### src/rtl/nes_pkg.sv
// Shared types and constants for the NES controller poller.
// Button bit order matches the controller's serial shift order.
package nes_pkg;

  typedef enum logic [2:0] {
    IDLE,
    LATCH,
    CLK_HI,
    CLK_LO,
    DONE
  } state_t;

  localparam int BTN_A      = 7;
  localparam int BTN_B      = 6;
  localparam int BTN_SELECT = 5;
  localparam int BTN_START  = 4;
  localparam int BTN_UP     = 3;
  localparam int BTN_DOWN   = 2;
  localparam int BTN_LEFT   = 1;
  localparam int BTN_RIGHT  = 0;

  localparam int DIV_DEFAULT = 6;
  localparam int PH_W        = 9;

endpackage

### src/rtl/nes_phase_timer.sv
// Reloadable phase down-counter; o_tc flags the final cycle
// of the currently loaded phase.
module nes_phase_timer
  import nes_pkg::*;
(
  input  logic            clock,
  input  logic            reset,
  input  logic            i_load,
  input  logic [PH_W-1:0] i_load_val,
  output logic            o_tc
);

  logic [PH_W-1:0] r_cnt;

  always_ff @(posedge clock or posedge reset) begin
    if (reset) begin
      r_cnt <= '0;
    end else if (i_load) begin
      r_cnt <= i_load_val;
    end else if (r_cnt != '0) begin
      r_cnt <= r_cnt - 1'b1;
    end
  end

  assign o_tc = (r_cnt == '0);

endmodule

### src/rtl/nes_poll_controller.sv
// NES controller poller: latch/clock sequencing, serial capture,
// edge detection and optional periodic auto-polling.
module nes_poll_controller
  import nes_pkg::*;
#(
  parameter int DIV         = DIV_DEFAULT,
  parameter int POLL_PERIOD = 100000
) (
  input  logic       clock,
  input  logic       reset,
  input  logic       poll_req,
  input  logic       auto_en,
  input  logic       dataYellow,
  output logic       latchOrange,
  output logic       clockRed,
  output logic [7:0] buttons,
  output logic [7:0] pressed,
  output logic       valid,
  output logic       busy
);

  localparam int TW = $clog2(POLL_PERIOD);
  localparam logic [PH_W-1:0] LATCH_LD = PH_W'(2*DIV-1);
  localparam logic [PH_W-1:0] PHASE_LD = PH_W'(DIV-1);
  localparam logic [TW-1:0]   TMR_LAST = TW'(POLL_PERIOD-1);

  state_t          r_state;
  state_t          w_state_nxt;
  logic [TW-1:0]   r_timer;
  logic            r_pending;
  logic [7:0]      r_shift;
  logic [2:0]      r_bit_cnt;
  logic [7:0]      r_buttons;
  logic [7:0]      r_pressed;
  logic            r_valid;

  logic            w_tick;
  logic            w_start;
  logic            w_load;
  logic [PH_W-1:0] w_load_val;
  logic            w_sample;
  logic            w_fin;
  logic            w_tc;
  logic [7:0]      w_shift_nxt;

  nes_phase_timer u_phase (
    .clock      (clock),
    .reset      (reset),
    .i_load     (w_load),
    .i_load_val (w_load_val),
    .o_tc       (w_tc)
  );

  assign w_tick  = auto_en && (r_timer == TMR_LAST);
  assign w_start = poll_req | w_tick;

  assign w_shift_nxt = {r_shift[BTN_A-1:BTN_RIGHT], dataYellow};

  always_ff @(posedge clock or posedge reset) begin
    if (reset) begin
      r_timer <= '0;
    end else if (!auto_en || w_tick) begin
      r_timer <= '0;
    end else begin
      r_timer <= r_timer + 1'b1;
    end
  end

  always_ff @(posedge clock or posedge reset) begin
    if (reset) begin
      r_state <= IDLE;
    end else begin
      r_state <= w_state_nxt;
    end
  end

  always_comb begin
    w_state_nxt = r_state;
    w_load      = 1'b0;
    w_load_val  = PHASE_LD;
    w_sample    = 1'b0;
    w_fin       = 1'b0;
    unique case (r_state)
      IDLE: begin
        if (w_start || r_pending) begin
          w_state_nxt = LATCH;
          w_load      = 1'b1;
          w_load_val  = LATCH_LD;
        end
      end
      LATCH: begin
        if (w_tc) begin
          w_sample    = 1'b1;
          w_state_nxt = CLK_HI;
          w_load      = 1'b1;
        end
      end
      CLK_HI: begin
        if (w_tc) begin
          w_state_nxt = CLK_LO;
          w_load      = 1'b1;
        end
      end
      CLK_LO: begin
        if (w_tc) begin
          w_sample = 1'b1;
          if (r_bit_cnt == 3'd6) begin
            w_fin       = 1'b1;
            w_state_nxt = DONE;
          end else begin
            w_state_nxt = CLK_HI;
            w_load      = 1'b1;
          end
        end
      end
      DONE: begin
        w_state_nxt = IDLE;
      end
      default: begin
        w_state_nxt = IDLE;
      end
    endcase
  end

  // A request arriving mid-read is remembered once and
  // consumed as soon as the FSM is back in IDLE.
  always_ff @(posedge clock or posedge reset) begin
    if (reset) begin
      r_pending <= 1'b0;
    end else if (r_state == IDLE) begin
      r_pending <= 1'b0;
    end else if (w_start) begin
      r_pending <= 1'b1;
    end
  end

  always_ff @(posedge clock or posedge reset) begin
    if (reset) begin
      r_shift   <= 8'hFF;
      r_bit_cnt <= 3'd0;
    end else begin
      if (w_sample) begin
        r_shift <= w_shift_nxt;
      end
      if (r_state == IDLE) begin
        r_bit_cnt <= 3'd0;
      end else if (w_sample && (r_state == CLK_LO)) begin
        r_bit_cnt <= r_bit_cnt + 1'b1;
      end
    end
  end

  // Results load as DONE is entered so valid and the new
  // data appear together during the DONE cycle.
  always_ff @(posedge clock or posedge reset) begin
    if (reset) begin
      r_buttons <= 8'h00;
      r_pressed <= 8'h00;
      r_valid   <= 1'b0;
    end else begin
      r_valid <= w_fin;
      if (w_fin) begin
        r_buttons <= ~w_shift_nxt;
        r_pressed <= ~w_shift_nxt & ~r_buttons;
      end
    end
  end

  assign latchOrange = (r_state == LATCH);
  assign clockRed    = (r_state == CLK_HI);
  assign busy        = (r_state != IDLE);
  assign buttons     = r_buttons;
  assign pressed     = r_pressed;
  assign valid       = r_valid;

endmodule
### config.mk
export PLATFORM = ihp-sg13g2
export DESIGN_NAME = nes_poll_controller
export DESIGN_NICKNAME = d
export VERILOG_FILES = /design/src/rtl/nes_pkg.sv /design/src/rtl/nes_phase_timer.sv /design/src/rtl/nes_poll_controller.sv
export SDC_FILE = /design/constraint.sdc
export NUM_CORES = 1
export LEC_CHECK = 0
export ABC_AREA = 1
export BUFFER_PORTS_ARGS = -buffer_cell sg13g2_buf_2
export CORE_MARGIN = 20
export CORE_UTILIZATION = 55
export CTS_CLUSTER_SIZE = 8
export DETAILED_ROUTE_END_ITERATION = 7
export PLACE_DENSITY = 0.82
export SLEW_MARGIN = 5
export SYNTH_ARGS = -nofsm -noshare
export SYNTH_HDL_FRONTEND = slang
export SYNTH_SLANG_ARGS = --single-unit
### constraint.sdc
create_clock -name clock -period 5.45 [get_ports clock]
set_clock_uncertainty 0.2 [all_clocks]
set_input_delay 1.09 -clock clock [delete_from_list [all_inputs] [get_ports clock]]
set_output_delay 1.09 -clock clock [all_outputs]
set_load 0.02 [all_outputs]
# Yosys cells after proc, flatten, opt, wreduce, memory -nomap -nowiden

Index checks and enable logic that the tools add are counted.

Bits in registers: 57
Bits of input ports: 5
Output and inout bits: 20

Add/sub/neg operators: 3
Eq/ne operators: 9
Multiplexer cells: 24
Bitwise operators: 4
Reductions and logical operators: 15

Operators with widths:

| operator                                                              | count |
|---|---|
| 3-bit 2-to-1 mux                                                      | 7 |
| 9-bit 2-to-1 mux                                                      | 2 |
| 17-bit by 1-bit adder with 17-bit output, second input constant       | 1 |
| 17-bit equality test, second input constant                           | 1 |
| 17-bit 2-to-1 mux                                                     | 1 |
| 8-bit inverter                                                        | 2 |
| 3-bit case mux with 4 select lines                                    | 1 |
| 1-bit 2-to-1 mux                                                      | 10 |
| 9-bit zero test                                                       | 1 |
| 9-bit nonzero test                                                    | 1 |
| 9-bit by 1-bit subtractor with 9-bit output, second input constant    | 1 |
| 8-bit AND                                                             | 1 |
| 4-bit 2-to-1 mux                                                      | 2 |
| 3-bit by 2-bit equality test with 1-bit output, second input constant | 2 |
| 2-bit by 1-bit != test with 1-bit output, second input constant       | 3 |
| 2-bit nonzero test                                                    | 3 |
| 4-bit AND reduction                                                   | 1 |
| 2-bit OR reduction                                                    | 2 |
| 3-bit by 1-bit adder with 3-bit output, second input constant         | 1 |
| 3-bit by 1-bit equality test with 1-bit output, second input constant | 1 |
| 3-bit equality test, second input constant                            | 1 |
| 3-bit zero test                                                       | 1 |
| 1-bit case mux with 3 select lines                                    | 1 |
| 3-bit nonzero test                                                    | 1 |
| other kinds (5)                                                       | 7 |

# Longest topological paths before layout

Gate-level depths: netlist of the first run.

Word-level depth: 7
Mapped depth: 13
Depth with buffers taken out: 13

# Hierarchy

From an unflattened synthesis of the first run, not the netlist that was laid out.

Cell total of the unflattened synthesis: 288
Area total of the unflattened synthesis: 4686.6 sq um

By module, submodules not included:

| module              | instances | cells each | area an instance (sq um) | sequential area each (sq um) |
|---|---|---|---|---|
| nes_poll_controller | 1         | 220        | 3768.5                   | 2351.5 |
| nes_phase_timer     | 1         | 68         | 918.1                    | 440.9 |

# Worst setup path before layout of the first run

No wires, ideal clock.

Kind: input to register
From: in auto_en
To: reg u_phase.r_cnt[1]
Library setup time: 0.123 ns
Data arrival time: 1.894 ns
Data required time: 5.127 ns
Path slack: 3.233 ns
Cell stages on the path: 10
Buffers on the path: 0
Path through: inv_1 > nor4_1 > inv_1 > nor4_1 > nor3_1 > nor2_1 > inv_1 > nand2_1 > nor2_1 > a21oi_1

Longest elaborated chain between the ends: 6
Elaborated cells between the ends (all ways): 9

RTL lines:

| item                                                                   | RTL line                  | RTL |
|---|---|---|
| start: declaration                                                     | nes_poll_controller.sv:12 | `input logic auto_en,` |
| 1-bit logical AND (*)                                                  | nes_poll_controller.sv:54 | `assign w_tick = auto_en && (r_timer == TMR_LAST);` |
| 1-bit OR (*)                                                           | nes_poll_controller.sv:55 | `assign w_start = poll_req \| w_tick;` |
| 1-bit logical OR (*)                                                   | nes_poll_controller.sv:85 | `if (w_start \|\| r_pending) begin` |
| 1-bit 2-to-1 mux or 4-bit 2-to-1 mux (tied branches)                   | nes_poll_controller.sv:85 |  |
| 1-bit case mux with 3 select lines or 4-bit 2-to-1 mux (tied branches) | nes_poll_controller.sv:83 | `unique case (r_state)` |
| 9-bit 2-to-1 mux or 2-bit nonzero test (tied branches)                 | n/a                       |  |
| end signal: assignment                                                 | nes_phase_timer.sv:19     | `r_cnt <= i_load_val;` |
| end signal: assignment                                                 | nes_phase_timer.sv:21     | `r_cnt <= r_cnt - 1'b1;` |
| end: declaration                                                       | nes_phase_timer.sv:13     | `logic [PH_W-1:0] r_cnt;` |

Mark *: on every way between the ends. The rest lies on a longest branch, timed or not.
A chain may end at the register's enable or synchronous reset.

# Final worst setup path of the first run

From: reg r_state[2]
To: out busy

Longest elaborated chain between the ends: 1

RTL lines:

| item                     | RTL line                   | RTL |
|---|---|---|
| start: declaration       | nes_poll_controller.sv:27  | `state_t r_state;` |
| start signal: assignment | nes_poll_controller.sv:73  | `r_state <= w_state_nxt;` |
| 3-bit nonzero test       | nes_poll_controller.sv:171 | `assign busy = (r_state != IDLE);` |
| end: declaration         | nes_poll_controller.sv:19  | `output logic busy` |

Every way passes these cells.

==> reports/metrics.csv, run 1 <==
metric,value,unit
io_pins,25,
worst_slew_pin_slew,0.283,ns
synthFlopType,dfrbpq_1,
place_ws,2.99,ns
vdd_ir_drop_max,0.00131,V
fin_crit,2.24,ns
antenna_cells,0,
vias,1878,
crit_path_cell_trace,"nor2_1, nand2_1, buf_2",
max-cap-violations,0,
yosys_warnings,1,
cellLeakagePower,0.196,uW
slew_violations,0,
timing_hold_violations_final,0,
hold_path_class,reg -> reg,
die_x,131,um
status,"finished, violations left",
clk_pin_slew,0.03,ns
crit_path_max_fanout,5,
setup_viol,0,
cts_buffers,17,
arrival,0.95,ns
finalCritPeriodShare,0.411,
fill_cells,362,
r2r_start,u_phase.r_cnt[0],
ys_ff_latch,57,
grt.overflow.total,0,
postCtsSetupRepairBufs,0,
n_tap_cell,0,
cts_buffer_depth,2,
multi_input_area,1460,um^2
seq_area,2790,um^2
grt_pass1_vias,1854,
drc,0,
chipHeight,131,um
routabilityCongestion,0.500,
io_buffers,24,
syn_avg_cell_area,17.0,um^2
clk_latency,0.32,ns
h-tree-depth,4,
die_area,17100,um^2
finalPower,1100,uW
num_rows,23,
syn_inst,266,
fin_nets,323,
utilization,0.668,
power_density,209,nW/um^2
ys_types,26,
reg2reg_to,pressed[4],
endpoint,busy,
r2r_setup_slack,3.39,ns
routed_wl,6340,um
post_cts_resized,0,
crit_path_top_delay_cell,dfrbpq_1,
worstSetupPathType,reg -> out,
hold_buffers,0,
drt_iter0_drc,87,
slew_headroom,0.887,
fin_tns_setup,0,ns
dp_hpwl,4790,um
cts_tree,done,
post_drt_wl_per_cell,19.6,um
synth_nets,271,
max_stage_delay,0.18,ns
viasPerCell,5.81,
grt_usage,0.0545,
worstSetupStartpoint,r_state[2],
setup_slack,3.21,ns
grt_pass1_wl,10500,um
areaGrowthSynthToFinish,15.7,%
critical_path.startpoint_type,register,
drv_fanout,1,
r2r_cells,14,
rsz0062_at_grt,no,
final_common_cell,dfrbpq_1,
first_pass_iters,4,
start_util,0.577,
required,4.16,ns
violations,fanout limit,
cts-root-buf,buf_4,
yosysSeqAreaShare,0.616,
grt_antenna_before_repair,0,
numClockSinks,57,
end_kind,output port,
drive_gt1_frac,0.173,
ant_nets,0,
final_cell_mix,"dfrbpq_1 (57), inv_1 (48), nand2_1 (34)",
grt_max_degree,17,
netlist_area,4530,um^2
fmax,446,MHz
core,7850,um^2
-- final cells by class --
| class | instances | share of cell area |
|---|---|---|
| timing repair buffer | 37 | 0.0595 |
| inverter | 43 | 0.0474 |
| sequential | 57 | 0.533 |
| clock buffer | 17 | 0.0748 |
| multi-input combinational | 162 | 0.278 |
| clock inverter | 7 | 0.00727 |
-- worst min-delay path by stage --
stage                          start          to  slack (ns)  depth (start not counted)
after floorplan           r_timer[0]  r_timer[0]        0.06                          1
after global placement    r_timer[0]  r_timer[0]        0.07                          1
after detailed placement  r_timer[0]  r_timer[0]        0.08                          1
after CTS                 r_timer[0]  r_timer[0]        0.09                          1
after global routing      r_shift[1]  r_shift[2]        0.10                          2
final                     r_timer[0]  r_timer[0]        0.08                          1
-- registers in the layout, indices dropped and copies added (netlist names) --
signal and flops:
r_pending 1, r_timer 17, buttons 8, r_bit_cnt 3, pressed 8, valid 1
u_phase.r_cnt 9, r_shift 7, r_state 3
-- synthesized netlist by cell type (4+ instances only) --
cell / n / area (um^2)
dfrbpq_1: 57 / 2790
inv_1: 41 / 223
nand2_1: 34 / 247
nor2_1: 31 / 225
o21ai_1: 25 / 227
nor3_1: 23 / 209
a21oi_1: 9 / 81.6
a21o_1: 5 / 63.5
nand4_1: 5 / 54.4
nor3_2: 4 / 65.3
nor4_1: 4 / 43.5
-- routing by layer --
metal   GRT usage  wire [um]
Metal5          0          0
Metal2      0.139       3590
Metal4          0         79
Metal3     0.0862       2670
-- power by group --
part,internal (uW),switching (uW)
sequential,626,17.8
clock,224,119
combinational,40.4,69.4
total,890,206
-- logic make-up after synthesis --
family,count (synthesis),share of synthesized area
buffers and inverters,47,0.0617
and+or+nand+nor,119,0.229
DFF,57,0.616
xor gates and xnor gates,1,0.00320
AOI/OAI and AO/OA,42,0.0901
-- through the flow --
| step | hold WS (ns) | cells | instance area, um^2 |
|---|---|---|---|
| floorplan | 0.0579 | 266 | 4530 |
| global placement | 0.0706 | 299 | 4810 |
| detailed placement | 0.0773 | 299 | 4810 |
| CTS | 0.0867 | 323 | 5240 |
| global route | 0.102 | 323 | 5240 |
| finish | 0.0825 | 323 | 5240 |
-- worst max-delay path: cells and delay by family (launching register included) --
family / cells / cell delay (ns)
and+or+nand+nor: 2 / 0.30
DFF: 1 / 0.18
buffers and inverters: 1 / 0.15
Power figures use the tool's default switching activity.
==> run 2: changes to the inputs <==
- CORE_UTILIZATION: 55 -> 52
- PLACE_DENSITY: 0.82 -> 0.81
- clock period: 5.45 -> 1.99 ns (I/O delays scaled with it)
==> reports/metrics.csv, run 2 (synthesis gave the netlist of run 1 again) <==
metric,value,unit
post_drt_wl_per_cell,20.6,um
finalNonFillerCells,338,
routabilityCongestion,0.490,
drt_iter0_drc,117,
utilization,0.663,
fill_cells,381,
areaGrowthSynthToFinish,18.5,%
die_x,133,um
violations,fanout limit,
metal3WireLength,3040,um
design_area,5370,um^2
holdCritStartpoint,dataYellow,
n_tap_cell,0,
arrival,1.79,ns
first_pass_iters,4,
status,"finished, violations left",
grt_antenna_before_repair,0,
r2r_setup_slack,0.19,ns
worstSetupPathType,reg -> reg,
reg_top3,"r_timer (17), u_phase.r_cnt (9)",
io_buffers,24,
postPlaceCellArea,4820,um^2
fin_nets,338,
final_common_cell,dfrbpq_1,
h-tree-depth,4,
worst_slew_pin_slew,0.227,ns
num_rows,23,
min_delay_worst_endpoint,buttons[0],
p_int,2440,uW
seq_area,2790,um^2
r2r_start,u_phase.r_cnt[0],
crit_path_max_fanout,5,
largest_register_ffs,17,
chipHeight,133,um
p_sw_frac,0.192,
finalHoldWorstSlack,0.0307,ns
multi_input_area,1470,um^2
p_sw,581,uW
place_ws,0.122,ns
finalCritPeriodShare,0.903,
viasPerCell,5.75,
drc,0,
slew_headroom,0.909,
holdPathStages,2,
hold_buffers,0,
grt_usage,0.0545,
combPwrFrac,0.103,
numClockSinks,57,
ant_nets,0,
hold_path_class,in -> reg,
die_area,17800,um^2
r2r_cells,13,
antenna_cells,0,
drive_gt1_frac,0.186,
fmax,556,MHz
cts_buffers,17,
io_pins,25,
drv_fanout,1,
grt_pass1_vias,1884,
setup_slack,0.193,ns
grt_pass1_wl,10700,um
required,1.99,ns
routed_wl,6960,um
wl_metal4,56,um
pwr-share-clk,0.314,
end_kind,register,
cellLeakagePower,0.203,uW
grt_max_degree,17,
cts_tree,done,
core,8100,um^2
final_cell_mix,"dfrbpq_1 (57), inv_1 (47), nand2_1 (32)",
regMostFlops,r_timer,
seq_power_share,0.584,
cts_buffer_depth,2,
fin_crit,1.80,ns
rsz0062_at_grt,yes,
clk_latency,0.33,ns
slew_violations,0,
critical_path.startpoint_type,register,
timing_hold_violations_final,0,
grt.overflow.total,0,
dp_cells,300,
clk_pin_slew,0.03,ns
power_density,563,nW/um^2
route.layer.metal2.wl,3870,um
cts-root-buf,buf_4,
vdd_ir_drop_max,0.00308,V
max-cap-violations,0,
dp_hpwl,4920,um
setup_viol,0,
vias,1943,
start_util,0.560,
reg2reg_to,r_bit_cnt[2],
[run 2: changes by cell type in the layout (fill, tap and decap cells not counted)]
cell	delta
buf_2	+3
nor2_2	+1
inv_2	+1
nand2_2	+2
inv_1	-1
nand2_1	-2
buf_1	+12
nor2_1	-1
[run 2: final cells by class]
| class | instances | share of cell area |
|---|---|---|
| Clock buffer | 17 | 0.0730 |
| Clock inverter | 7 | 0.00710 |
| Sequential cell | 57 | 0.520 |
| Timing Repair Buffer | 52 | 0.0794 |
| Inverter | 43 | 0.0466 |
| Multi-Input combinational cell | 162 | 0.274 |
[run 2: routing by layer]
metal | vias to the layer above | part of all wire | global-route usage
Metal4 | 0 | 0.0080 | 0
Metal5 | - | 0 | 0
Metal1 | 1049 | - | -
Metal2 | 868 | 0.56 | 0.133
Metal3 | 26 | 0.44 | 0.0897
[run 2: worst max path at each step]
| stage | to | slack [ns] | depth (start not counted) | startpoint |
|---|---|---|---|---|
| 2_1_floorplan | buttons[0] | 0.18 | 1 | reset |
| 3_3_place_gp | pressed[5] | 0.14 | 13 | u_phase.r_cnt[0] |
| 3_5_place_dp | pressed[7] | 0.12 | 13 | u_phase.r_cnt[0] |
| 4_1_cts | pressed[7] | 0.11 | 13 | u_phase.r_cnt[0] |
| 5_1_grt | r_bit_cnt[2] | -0.02 | 13 | u_phase.r_cnt[0] |
| 6_report | r_bit_cnt[2] | 0.19 | 13 | u_phase.r_cnt[0] |
[run 2: power by group through the flow]
stage	logic, uW	registers (uW)	clock network (uW)
finish	311	1760	948
floorplan	226	1770	0
global route	350	1770	1010
CTS	305	1760	957
global placement	295	1770	0
detailed placement	300	1780	0
[run 2: metrics by stage]
stage,total power (uW),TNS [ns]
3_5_place_dp,2080,0
4_1_cts,3020,0
6_report,3020,0
3_3_place_gp,2070,0
2_1_floorplan,1990,0
5_1_grt,3140,-0.0178
[run 2: critical path: stages, from the launching register on]
cell,delay (ns)
dfrbpq_1,0.21
nor2_2,0.09
nand2b_2,0.08
nor2_2,0.07
inv_1,0.07
nor3_2,0.09
nand2b_2,0.08
nor2_1,0.11
nand2_2,0.12
nor2_2,0.14
nand3_1,0.18
nor2_1,0.11
nor2_1,0.05
nor3_1,0.07
[run 2: timing repair]
item	CTS	global route
setup endpoints to repair	0	17
setup buffers	0	14
resized for setup	0	4
